$ cat src/rtl/text_pkg.sv
// rtl/text_pkg.sv - shared constants and types for the text cursor writer
package text_pkg;

    localparam int COLS   = 80;
    localparam int ROWS   = 48;
    localparam int DATA_W = 8;
    localparam int ADDR_W = 12;

    localparam logic [7:0] CH_BS    = 8'h08;
    localparam logic [7:0] CH_LF    = 8'h0A;
    localparam logic [7:0] CH_FF    = 8'h0C;
    localparam logic [7:0] CH_CR    = 8'h0D;
    localparam logic [7:0] CH_BLANK = 8'h00;

    typedef enum logic {
        ST_CLEAR = 1'b0,
        ST_IDLE  = 1'b1
    } state_t;

endpackage

$ cat src/rtl/text_addr_calc.sv
// rtl/text_addr_calc.sv - combinational (row, col) to linear character memory address
// Ports:
//   row_i  - cursor row
//   col_i  - cursor column
//   addr_o - row*COLS+col at ADDR_W width
module text_addr_calc #(
    parameter int COLS   = text_pkg::COLS,
    parameter int ADDR_W = text_pkg::ADDR_W
) (
    input  logic [5:0]        row_i,
    input  logic [6:0]        col_i,
    output logic [ADDR_W-1:0] addr_o
);

    // Multiply by a constant; with COLS=80 this reduces to (row<<6)+(row<<4).
    assign addr_o = ADDR_W'(row_i) * ADDR_W'(COLS) + ADDR_W'(col_i);

endmodule

$ cat src/rtl/text_cursor_writer.sv
// rtl/text_cursor_writer.sv - byte stream to character memory writes with cursor tracking
// Ports:
//   clk, rst          - clock, asynchronous active-high reset
//   rx_data/valid     - incoming character/control byte
//   rx_ready          - high in IDLE, a byte is accepted on rx_valid&&rx_ready
//   wr_en/addr/data   - registered one-cycle write into character memory
//   cursor_col/row    - current cursor position
//   busy              - high while the clear sweep runs
module text_cursor_writer #(
    parameter int COLS   = text_pkg::COLS,
    parameter int ROWS   = text_pkg::ROWS,
    parameter int DATA_W = text_pkg::DATA_W,
    parameter int ADDR_W = text_pkg::ADDR_W
) (
    input  logic              clk,
    input  logic              rst,
    input  logic [DATA_W-1:0] rx_data,
    input  logic              rx_valid,
    output logic              rx_ready,
    output logic              wr_en,
    output logic [ADDR_W-1:0] wr_addr,
    output logic [DATA_W-1:0] wr_data,
    output logic [6:0]        cursor_col,
    output logic [5:0]        cursor_row,
    output logic              busy
);
    import text_pkg::*;

    localparam int CELLS = COLS * ROWS;

    state_t            state_q, state_d;
    logic [ADDR_W-1:0] cnt_q, cnt_d;
    logic [6:0]        col_q, col_d;
    logic [5:0]        row_q, row_d;
    logic              wr_en_q, wr_en_d;
    logic [ADDR_W-1:0] wr_addr_q, wr_addr_d;
    logic [DATA_W-1:0] wr_data_q, wr_data_d;

    logic [ADDR_W-1:0] here_addr, back_addr;
    logic [6:0]        back_col;
    logic [5:0]        back_row, next_row;
    logic              at_origin, printable;

    // Backspace target: one cell earlier, wrapping to the end of the previous row.
    assign back_col  = (col_q == 7'd0) ? 7'(COLS - 1) : col_q - 7'd1;
    assign back_row  = (col_q == 7'd0) ? row_q - 6'd1 : row_q;
    assign next_row  = (row_q == 6'(ROWS - 1)) ? 6'd0 : row_q + 6'd1;
    assign at_origin = (col_q == 7'd0) && (row_q == 6'd0);
    assign printable = (rx_data >= DATA_W'(8'h20)) && (rx_data <= DATA_W'(8'h7E));

    text_addr_calc #(.COLS(COLS), .ADDR_W(ADDR_W)) u_here (
        .row_i  (row_q),
        .col_i  (col_q),
        .addr_o (here_addr)
    );

    text_addr_calc #(.COLS(COLS), .ADDR_W(ADDR_W)) u_back (
        .row_i  (back_row),
        .col_i  (back_col),
        .addr_o (back_addr)
    );

    always_comb begin
        state_d   = state_q;
        cnt_d     = cnt_q;
        col_d     = col_q;
        row_d     = row_q;
        wr_en_d   = 1'b0;
        wr_addr_d = wr_addr_q;
        wr_data_d = wr_data_q;
        case (state_q)
            ST_CLEAR: begin
                wr_en_d   = 1'b1;
                wr_addr_d = cnt_q;
                wr_data_d = DATA_W'(CH_BLANK);
                if (cnt_q == ADDR_W'(CELLS - 1)) begin
                    state_d = ST_IDLE;
                    cnt_d   = '0;
                    col_d   = 7'd0;
                    row_d   = 6'd0;
                end else begin
                    cnt_d = cnt_q + 1'b1;
                end
            end
            ST_IDLE: begin
                if (rx_valid) begin
                    if (printable) begin
                        wr_en_d   = 1'b1;
                        wr_addr_d = here_addr;
                        wr_data_d = rx_data;
                        if (col_q == 7'(COLS - 1)) begin
                            col_d = 7'd0;
                            row_d = next_row;
                        end else begin
                            col_d = col_q + 7'd1;
                        end
                    end else if (rx_data == DATA_W'(CH_LF) || rx_data == DATA_W'(CH_CR)) begin
                        col_d = 7'd0;
                        row_d = next_row;
                    end else if (rx_data == DATA_W'(CH_BS)) begin
                        if (!at_origin) begin
                            wr_en_d   = 1'b1;
                            wr_addr_d = back_addr;
                            wr_data_d = DATA_W'(CH_BLANK);
                            col_d     = back_col;
                            row_d     = back_row;
                        end
                    end else if (rx_data == DATA_W'(CH_FF)) begin
                        state_d = ST_CLEAR;
                        cnt_d   = '0;
                    end
                end
            end
            default: state_d = ST_CLEAR;
        endcase
    end

    always_ff @(posedge clk or posedge rst) begin
        if (rst) begin
            state_q   <= ST_CLEAR;
            cnt_q     <= '0;
            col_q     <= 7'd0;
            row_q     <= 6'd0;
            wr_en_q   <= 1'b0;
            wr_addr_q <= '0;
            wr_data_q <= '0;
        end else begin
            state_q   <= state_d;
            cnt_q     <= cnt_d;
            col_q     <= col_d;
            row_q     <= row_d;
            wr_en_q   <= wr_en_d;
            wr_addr_q <= wr_addr_d;
            wr_data_q <= wr_data_d;
        end
    end

    assign rx_ready   = (state_q == ST_IDLE);
    assign busy       = (state_q == ST_CLEAR);
    assign wr_en      = wr_en_q;
    assign wr_addr    = wr_addr_q;
    assign wr_data    = wr_data_q;
    assign cursor_col = col_q;
    assign cursor_row = row_q;

endmodule

$ cat config.mk
export PLATFORM = asap7
export DESIGN_NAME = text_cursor_writer
export DESIGN_NICKNAME = d
export VERILOG_FILES = /design/src/rtl/text_pkg.sv /design/src/rtl/text_addr_calc.sv /design/src/rtl/text_cursor_writer.sv
export SDC_FILE = /design/constraint.sdc
export NUM_CORES = 1
export LEC_CHECK = 0
export ABC_AREA = 1
export BUFFER_PORTS_ARGS = -buffer_cell BUFx2_ASAP7_75t_R
export CAP_MARGIN = 40
export CORE_MARGIN = 1
export CORE_UTILIZATION = 30
export CORNER = WC
export CTS_BUF_LIST = BUFx16f_ASAP7_75t_R
export CTS_CLUSTER_DIAMETER = 5
export DETAILED_ROUTE_END_ITERATION = 12
export SETUP_SLACK_MARGIN = 40.0
export SYNTH_ARGS = -nofsm -noshare
export SYNTH_HDL_FRONTEND = slang
export SYNTH_SLANG_ARGS = --single-unit
$ cat constraint.sdc
# times in ps, capacitances in fF
create_clock -name clk -period 850 [get_ports clk]
set_clock_uncertainty 5 [all_clocks]
set_input_delay 170 -clock clk [delete_from_list [all_inputs] [get_ports clk]]
set_output_delay 170 -clock clk [all_outputs]
set_load 10 [all_outputs]
==> results of run 1 <==
routing by layer:
layer,up-vias,part of all wire,global-route usage
M1,1756,-,-
M2,2542,0.40,0.1413
M3,188,0.50,0.1274
M4,27,0.072,0.01964
M5,0,0.023,0.01272
M6,0,0,0
M7,-,0,0
registers in the layout, indices dropped and copies added, names as in the netlist:
name,cells
cnt_q,12
wr_addr,12
cursor_col,7
wr_data,7
cursor_row,6
rx_ready,1
wr_en,1
worst max-delay path by stage:
stage                                          from                 endpoint  slack (ps)  cells after the start
after detailed placement  cursor_row[2]$_DFFE_PP0P_  wr_addr[11]$_DFFE_PP0P_         122                     14
after global routing      cursor_row[2]$_DFFE_PP0P_  wr_addr[11]$_DFFE_PP0P_          86                     14
final                     cursor_row[2]$_DFFE_PP0P_  wr_addr[11]$_DFFE_PP0P_         124                     14
after CTS                 cursor_row[2]$_DFFE_PP0P_  wr_addr[11]$_DFFE_PP0P_         120                     14
after floorplan           cursor_row[1]$_DFFE_PP0P_  wr_addr[11]$_DFFE_PP0P_         138                     14
after global placement    cursor_row[2]$_DFFE_PP0P_  wr_addr[11]$_DFFE_PP0P_         126                     14
kinds of logic (layout without fill, tap and decap cells):
family,after synthesis,in the layout,synth area share
simple gates,185,185,0.2824
compound gates,144,144,0.2545
buf+inv,119,147,0.1044
flops,46,46,0.2806
xor+xnor,22,22,0.05700
fa+ha+maj,6,6,0.01970
other cells,2,47,0.001407
final cells by class:
cell class / count / area, um^2
clock buffer: 5 / 1.604
clock inverter: 3 / 0.2041
fill: 1032 / 135.3
inverter: 87 / 3.922
multi-input combinational: 357 / 38.14
sequential: 46 / 17.44
tap: 106 / 3.091
tie: 47 / 2.056
timing repair buffer: 52 / 3.805
worst max-delay path, cell delays in order (launching register included):
cell	delay, ps
DFFASRHQNx1	144
NAND2x1	66
NOR2x1	49
XOR2x2	51
AOI21x1	52
NAND2x1	36
NAND2x1	27
INVx1	22
FAx1	57
XOR2x2	58
NOR2x2	26
OAI21x1	22
AND2x2	37
OAI21x1	20
NAND2x2	17
synthesized netlist by cell type (2+ instances only):
| master | n |
|---|---|
| AO221x1 | 3 |
| OAI22x1 | 2 |
| AOI22x1 | 4 |
| AO32x1 | 8 |
| NAND3x1 | 5 |
| OA22x2 | 3 |
| OR2x2 | 5 |
| NOR2x1 | 47 |
| NAND2x2 | 6 |
| OA211x2 | 3 |
| NAND2x1 | 67 |
| INVx1 | 83 |
| BUFx3 | 4 |
| FAx1 | 6 |
| BUFx6f | 2 |
| OAI21x1 | 39 |
| NOR3x1 | 5 |
| DFFASRHQNx1 | 46 |
| AND3x1 | 16 |
| NOR2x2 | 4 |
| AOI21x1 | 21 |
| AND2x2 | 18 |
| BUFx2 | 25 |
| OA21x2 | 20 |
| AO21x1 | 39 |
| OR3x1 | 9 |
| INVx2 | 3 |
| XOR2x2 | 20 |
power groups by stage:
stage | combinational (uW) | sequential, uW | clock, uW
2_1_floorplan | 5.66 | 32.0 | 0
3_3_place_gp | 7.35 | 31.9 | 0
3_5_place_dp | 7.37 | 31.9 | 0
4_1_cts | 7.39 | 31.3 | 54.5
5_1_grt | 7.93 | 31.3 | 56.2
6_report | 7.46 | 31.3 | 53.5
per-stage QoR:
| stage | area [um^2] | std cells |
|---|---|---|
| 6_report | 70.26 | 703 |
| 5_1_grt | 70.26 | 703 |
| 4_1_cts | 70.26 | 703 |
| 3_5_place_dp | 68.45 | 695 |
| 3_3_place_gp | 68.45 | 695 |
| 2_1_floorplan | 64.12 | 569 |
==> flow_metrics.tcl, run 1 <==
set metrics [dict create \
    status "finished, final reports clean" \
    clk_root_buffer_cell "BUFx16f" \
    hp-start "wr_addr[4]$_DFFE_PP0P_" \
    num_rows 53 \
    finalCritPeriodShare 0.8540 \
    syn2layout_area_growth_pct 13.04 \
    avgRoutedWirePerCell_um 1.878 \
    cap_violations 0 \
    drtAntennaViolNets 0 \
    p_leak_uw 0.8880 \
    crit_required_ps 869 \
    clock_latency_ps 58 \
    fp.dieW_um 16.39 \
    finalPower_uw 92.30 \
    yosysTopAreaCellShare 0.2806 \
    hold_path_end "wr_addr[4]$_DFFE_PP0P_" \
    synth_cells 524 \
    syn_avg_cell_area_um2 0.1186 \
    diodes 0 \
    final_cell_mix "INVx1, NAND2x1, BUFx2" \
    tns_ps 0 \
    dp_hpwl_mm 1.050 \
    io_pins 47 \
    ys.warnings.count 1 \
    layout_commonest_cell "INVx1" \
    synth.distinct_cells 39 \
    overflow 0 \
    setup_ws_ps 124.1 \
    cts.sinks 46 \
    numCtsBuffers 5 \
    critPathKind "reg2reg" \
    clkPwrFrac 0.580 \
    r2r-end "wr_addr[11]$_DFFE_PP0P_" \
    clk_pin_slew_worst_paths_ps 18 \
    place.gp.congestion 0.5737 \
    drtIter0Drc 63 \
    power.switching_uw 25.73 \
    start_util 0.3024 \
    vias 4513 \
    synthTopCellsByArea "DFFASRHQNx1, NAND2x1, OAI21x1" \
    finalMaxSlewViolations 0 \
    crit_fanout 8 \
    hold_viol 0 \
    dr_wl_m3_um 659 \
    final_layout_size_suffix_gt1_frac 0.2412 \
    pwr_density_cell_nw_per_um2 1314 \
    nets 613 \
    combPwrFrac 0.081 \
    synth_top_area_cell "DFFASRHQNx1" \
    grt_usage 0.06195 \
    cts-hold-fix-buffers 0 \
    ys.flop_type "DFFASRHQNx1" \
    wl_m2_um 534 \
    setup_viol 0 \
    critPathLaunchType "register" \
    viasPerCell 6.420 \
    core_um2 205.5 \
    die_height_um 16.39 \
    min_delay_path_depth 1 \
    cts_tree "done" \
    p_int_uw 65.68 \
    reg2reg_setup_slack_ps 124 \
    grt_pass1_vias 4227 \
    clock_path_buffers 2 \
    grt_pass1_wl_mm 2.117 \
    ir_drop_v 0.0006957 \
    grt_max_degree 29 \
    fin_hold_ws_ps 83.20 \
    numPortBuffers 45 \
    cts_setup_buffers 0 \
    worstSetupEndpointType "register" \
    swShare 0.2788 \
    syn_area_um2 62.16 \
    ys_seq_area_frac 0.2806 \
    h-tree-depth 2 \
    reg2reg_depth 14 \
    r2r-start "cursor_row[2]$_DFFE_PP0P_" \
    rsz0062_at_grt "no" \
    first_pass_iters 4 \
    post-route-min-period_ps 725.9 \
    seq_power_share 0.339 \
    cts-resized-gates 0 \
    dieArea_um2 268.7 \
    async_reset_ff_frac 1.000 \
    worst_pin_slew_ps 242.6 \
    ys_seq_elements 46 \
    hold_path.class "reg2reg" \
    pre_cts_slack_ps 122.3 \
    slew_headroom 0.2419 \
    fin_util 0.3418 \
    fmax_mhz 1378 \
    drc 0 \
    crit_arrival_ps 745 \
    wirelength_mm 1.320 \
    dr_wl_m4_um 95 \
]
No activity file was read; power rests on OpenSTA's default activity.
==> inputs of run 2 (changes only) <==
==> constraint.sdc (replaced) <==
# times in ps, capacitances in fF
create_clock -name clk -period 850 [get_ports clk]
set_clock_uncertainty 5 [all_clocks]
set_input_delay 127.5 -clock clk [delete_from_list [all_inputs] [get_ports clk]]
set_output_delay 127.5 -clock clk [all_outputs]
set_load 10 [all_outputs]
==> run 2 against run 1 <==
- highest routed layer unchanged
- power increased by 0.39%
- final cell count decreased by 0.14%
- cell area about the same
- sequential power about the same
- global-route usage increased by 0.062 points
- flip-flop and latch count unchanged
==> flow_metrics.tcl, run 2 (synthesis gave the netlist of run 1 again) <==
set metrics [dict create \
    pwr_density_cell_nw_per_um2 1319 \
    drtIter0Drc 94 \
    grt_usage 0.06257 \
    tns_ps 0 \
    cts.sinks 46 \
    post-route-min-period_ps 728.4 \
    clk_root_buffer_cell "BUFx16f" \
    finalMaxSlewViolations 0 \
    final_cell_mix "INVx1, NAND2x1, BUFx2" \
    place.gp.congestion 0.5722 \
    grt_pass1_vias 4219 \
    worst_path_max_delay_cell "DFFASRHQNx1" \
    num_rows 53 \
    worst_pin_slew_ps 193.0 \
    dp_hpwl_mm 1.075 \
    seqCellArea_um2 17.44 \
    core_um2 205.5 \
    h-tree-depth 2 \
    crit_arrival_ps 749 \
    path_cells "NAND2x1, NOR2x1, XOR2x2, AOI21x1, NAND2x1, NAND2x1, INVx1, FAx1, XOR2x2, NOR2x2, OAI21x1, AND2x2, OAI21x1, NAND2x2" \
    hold_viol 0 \
    die_height_um 16.39 \
    numPortBuffers 45 \
    hold_path.class "reg2reg" \
    io_pins 47 \
    crit_required_ps 871 \
    grt.busiest_layer "M2" \
    clock_path_buffers 2 \
    cts_tree "done" \
    vias 4524 \
    syn2layout_area_growth_pct 12.99 \
    status "finished, final reports clean" \
    setup_viol 0 \
    reg2reg_setup_slack_ps 122 \
    cp_common_cell "NAND2x1" \
    cts-hold-fix-buffers 0 \
    slew_headroom 0.3970 \
    rsz0062_at_grt "no" \
    r2r-start "cursor_row[1]$_DFFE_PP0P_" \
    cap_violations 0 \
    grt_max_degree 29 \
    p_leak_uw 0.8880 \
    avgRoutedWirePerCell_um 1.899 \
    overflow 0 \
    nets 612 \
    grtUsagem4 0.01772 \
    critPathKind "reg2reg" \
    fillCellCount 1041 \
    cts_setup_buffers 0 \
    fp.dieW_um 16.39 \
    ir_drop_v 0.0009748 \
    diodes 0 \
    fmax_mhz 1373 \
    viasPerCell 6.444 \
    critPathLaunchType "register" \
    finalCritPeriodShare 0.8570 \
    r2r-end "wr_addr[11]$_DFFE_PP0P_" \
    worstSetupEndpointType "register" \
    start_util 0.3024 \
    m2_usage 0.1460 \
    reg2reg_depth 14 \
    multi_input_area_um2 38.14 \
    cts-resized-gates 0 \
    final_layout_size_suffix_gt1_frac 0.2416 \
    finalPower_uw 92.66 \
    wirelength_mm 1.333 \
    first_pass_iters 3 \
    dieArea_um2 268.7 \
    clk_pin_slew_worst_paths_ps 18 \
    clock_latency_ps 58 \
    grt_pass1_wl_mm 2.149 \
    hp-start "wr_addr[4]$_DFFE_PP0P_" \
    cpPeakStageDelay_ps 139 \
    layout_commonest_cell "INVx1" \
    drtAntennaViolNets 0 \
    use_m3 0.1283 \
    hold_path_end "wr_addr[4]$_DFFE_PP0P_" \
    drc 0 \
    crit_fanout 6 \
    min_delay_path_depth 1 \
    numCtsBuffers 5 \
]
## run 2: worst max-delay path, delay by kind of cell, from the launching register on
family                     cells  cell delay, ps
and+or+nand+nor                7             265
buffers and inverters          1              23
AOI/OAI and AO/OA              3              94
adders and majority gates      1              58
xor gates and xnor gates       2             110
DFF                            1             139
## run 2: power by group
part | internal (uW) | switching (uW)
clock | 33.0 | 20.8
sequential | 31.2 | 0
combinational | 1.66 | 4.99
total | 65.9 | 25.8
## run 2: layout make-up
| cell class | count | area share |
|---|---|---|
| Tap cell | 106 | 0.04401 |
| Sequential cell | 46 | 0.2483 |
| Clock buffer | 5 | 0.02284 |
| Timing Repair Buffer | 51 | 0.05315 |
| Multi-Input combinational cell | 357 | 0.5431 |
| Clock inverter | 3 | 0.003529 |
| Inverter | 87 | 0.05584 |
| Tie cell | 47 | 0.02927 |
## run 2: worst max-delay path by stage
stage	startpoint	to	slack [ps]	cells past startpoint
2_1_floorplan	cursor_row[1]$_DFFE_PP0P_	wr_addr[11]$_DFFE_PP0P_	138	14
3_3_place_gp	cursor_row[1]$_DFFE_PP0P_	wr_addr[11]$_DFFE_PP0P_	131	14
3_5_place_dp	cursor_row[1]$_DFFE_PP0P_	wr_addr[11]$_DFFE_PP0P_	120	14
4_1_cts	cursor_row[1]$_DFFE_PP0P_	wr_addr[11]$_DFFE_PP0P_	119	14
5_1_grt	cursor_row[1]$_DFFE_PP0P_	wr_addr[11]$_DFFE_PP0P_	85	14
6_report	cursor_row[1]$_DFFE_PP0P_	wr_addr[11]$_DFFE_PP0P_	122	14
## run 2: layer usage
metal | part of all wire | routed length, um
M2 | 0.40 | 529
M3 | 0.50 | 672
M4 | 0.080 | 106
M5 | 0.019 | 25
M6 | 0 | 0
M7 | 0 | 0
## run 2: through the flow
| stage | cells | area (um^2) | setup WS [ps] | utilization | hold WS [ps] |
|---|---|---|---|---|---|
| final | 702 | 70.23 | 121.6 | 0.3417 | 84.29 |
| after floorplan | 569 | 64.12 | 137.9 | - | 74.77 |
| after global placement | 694 | 68.38 | 131.4 | 0.3327 | 85.00 |
| after CTS | 702 | 70.23 | 119.2 | 0.3417 | 84.91 |
| after detailed placement | 694 | 68.38 | 120.0 | 0.3327 | 83.80 |
| after global routing | 702 | 70.23 | 84.62 | 0.3417 | 87.96 |
==> inputs of run 3 (changes only) <==
Settings changed: PLACE_DENSITY from default to 0.45, SYNTH_HIERARCHICAL from default to 1, SYNTH_MINIMUM_KEEP_SIZE from default to 0.
==> run 3 against run 2 <==
- die area fell by 0.55%
- first-iteration DRC count shrank 24%
- worst hold slack better by 0.75 ps
- wire length shrank 5.4%
- sequential power is 4% higher
- clock power is essentially flat
- worst setup slack got worse by 37 ps
- synthesized cell count is 5.2% lower
- combinational power rose to 4.5 times the previous value
- critical path type unchanged
==> flow_metrics.tcl, run 3 <==
set metrics [dict create \
    synth_top_area_cell "DFFASRHQNx1" \
    setup_viol 0 \
    p_leak_uw 0.7984 \
    critPathKind "reg2reg" \
    hold_path.class "in2async" \
    ys.flop_type "DFFASRHQNx1" \
    worstSetupEndpointType "register" \
    numCtsBuffers 5 \
    drtAntennaViolNets 0 \
    cts-resized-gates 0 \
    clk_pin_slew_worst_paths_ps 17 \
    syn_avg_cell_area_um2 0.1243 \
    pwr_density_cell_nw_per_um2 1696 \
    synth_most_common_cell "INVx1" \
    fmax_mhz 1306 \
    pre_cts_slack_ps 28.81 \
    drc 0 \
    cts_tree "done" \
    finalCritPeriodShare 0.9007 \
    grt_usage 0.05954 \
    h-tree-depth 2 \
    numPortBuffers 45 \
    rsz0062_at_grt "no" \
    cap_violations 0 \
    grt_pass1_wl_mm 2.012 \
    yosysTopAreaCellShare 0.2823 \
    post-route-min-period_ps 765.6 \
    num_rows 52 \
    clock_path_buffers 2 \
    worst_pin_slew_ps 241.8 \
    viasPerCell 6.069 \
    tns_ps 0 \
    layout_commonest_cell "INVx1" \
    clk_root_buffer_cell "BUFx16f" \
    slew_headroom 0.2444 \
    drtIter0Drc 71 \
    grt_pass1_vias 3956 \
    diodes 0 \
    wirelength_mm 1.261 \
    cts.sinks 46 \
    syn2layout_area_growth_pct 14.33 \
    finalMaxSlewViolations 0 \
    setup_ws_ps 84.42 \
    fp.dieW_um 16.35 \
    ys_seq_elements 46 \
    final_layout_size_suffix_gt1_frac 0.2513 \
    synth.distinct_cells 36 \
    io_pins 47 \
    nets 599 \
    status "finished, final reports clean" \
    ys.warnings.count 34 \
    async_reset_ff_frac 1.000 \
    crit_arrival_ps 784 \
    clock_latency_ps 58 \
    grt_max_degree 34 \
    dieArea_um2 267.3 \
    dp_hpwl_mm 1.005 \
    ir_drop_v 0.001085 \
    final_cell_mix "INVx1, NOR2x1, BUFx2" \
    die_height_um 16.35 \
    hold_viol 0 \
    place.gp.congestion 0.5198 \
    reg2reg_setup_slack_ps 84 \
    core_um2 200.9 \
    cts-hold-fix-buffers 0 \
    avgRoutedWirePerCell_um 1.841 \
    syn_area_um2 61.76 \
    start_util 0.3074 \
    critPathLaunchType "register" \
    synthTopCellsByArea "DFFASRHQNx1, NOR2x1, XOR2x2" \
    crit_required_ps 868 \
    crit_fanout 5 \
    vias 4157 \
    synth_common_cells "INVx1, NOR2x1, NAND2x1" \
    synth_cells 497 \
    ys_seq_area_frac 0.2823 \
    overflow 0 \
    first_pass_iters 3 \
]
-- run 3: cells by family after synthesis --
group	after synthesis	synth area share
other cells	2	0.001416
buf+inv	115	0.1043
flops	46	0.2823
fa+ha+maj	8	0.02644
compound gates	109	0.2144
xor+xnor	38	0.1001
simple gates	179	0.2710
-- run 3: path summary, 6_finish.rpt --
kind | startpoint | end | depth (start not counted)
max | cursor_col[5]$_DFFE_PP0P_ | wr_addr[11]$_DFFE_PP0P_ | 16
min | rst | wr_en$_DFF_PP0_ | 2
max reg2reg | cursor_col[5]$_DFFE_PP0P_ | wr_addr[11]$_DFFE_PP0P_ | 16
min reg2reg | wr_data[2]$_DFFE_PP0P_ | wr_data[2]$_DFFE_PP0P_ | 2
max in group asynchronous | rst | cursor_row[2]$_DFFE_PP0P_ | 3
min in group clk | wr_data[2]$_DFFE_PP0P_ | wr_data[2]$_DFFE_PP0P_ | 2
-- run 3: power by group --
part	leakage [uW]	switching [uW]	total, uW	internal, uW
sequential	0.0994	0.246	32.7	32.3
clock	0.0382	21.0	53.8	32.8
combinational	0.661	18.5	33.3	14.1
-- run 3: metal layers --
metal,global-route usage,part of all wire,wire (um),vias to the layer above
M1,-,-,-,1655
M2,0.1391,0.43,545,2352
M3,0.1202,0.49,619,122
M4,0.01506,0.048,60,28
M5,0.01486,0.027,34,0
M6,0,0,0,0
M7,0,0,0,-
-- run 3: final cells by class --
type                            count  area [um^2]
Fill cell                        1031        130.3
Tap cell                          104        3.033
Clock buffer                        5        1.604
Clock inverter                      3       0.2041
Multi-Input combinational cell    334        37.85
Tie cell                           47        2.056
Timing Repair Buffer               67        4.913
Sequential cell                    46        17.44
Inverter                           79        3.514
-- run 3: per-stage QoR --
stage                     cells    util  power, uW  hold WS (ps)  cell area [um^2]
after floorplan             542       -      63.13         87.70             63.79
after global placement      669  0.3395      65.52         96.04             68.21
after detailed placement    669  0.3395      65.69         95.92             68.21
after CTS                   678  0.3488      120.8         85.69             70.09
after global routing        685  0.3515      124.8         88.88             70.61
final                       685  0.3515      119.8         85.04             70.61
-- run 3: repair_timing --
item                                   in CTS  in global routing
endpoints found under the hold margin       0                  0
setup buffers                               1                  7
setup endpoints to repair                   2                  3
cloned                                      0                  0
pin swaps                                   1                  3
-- run 3: critical path: stages, from the launching register on --
cell         delay (ps)
DFFASRHQNx1         118
NAND2x2              42
NOR3x2               37
NAND2x2              40
XOR2x2               42
INVx1                24
AND2x2               40
FAx1                 44
INVx1                41
NAND2x2              33
FAx1                 85
INVx1                28
AOI211x1             26
NAND2x1              33
XOR2x1               36
AOI221x1             31
AOI21x1              23
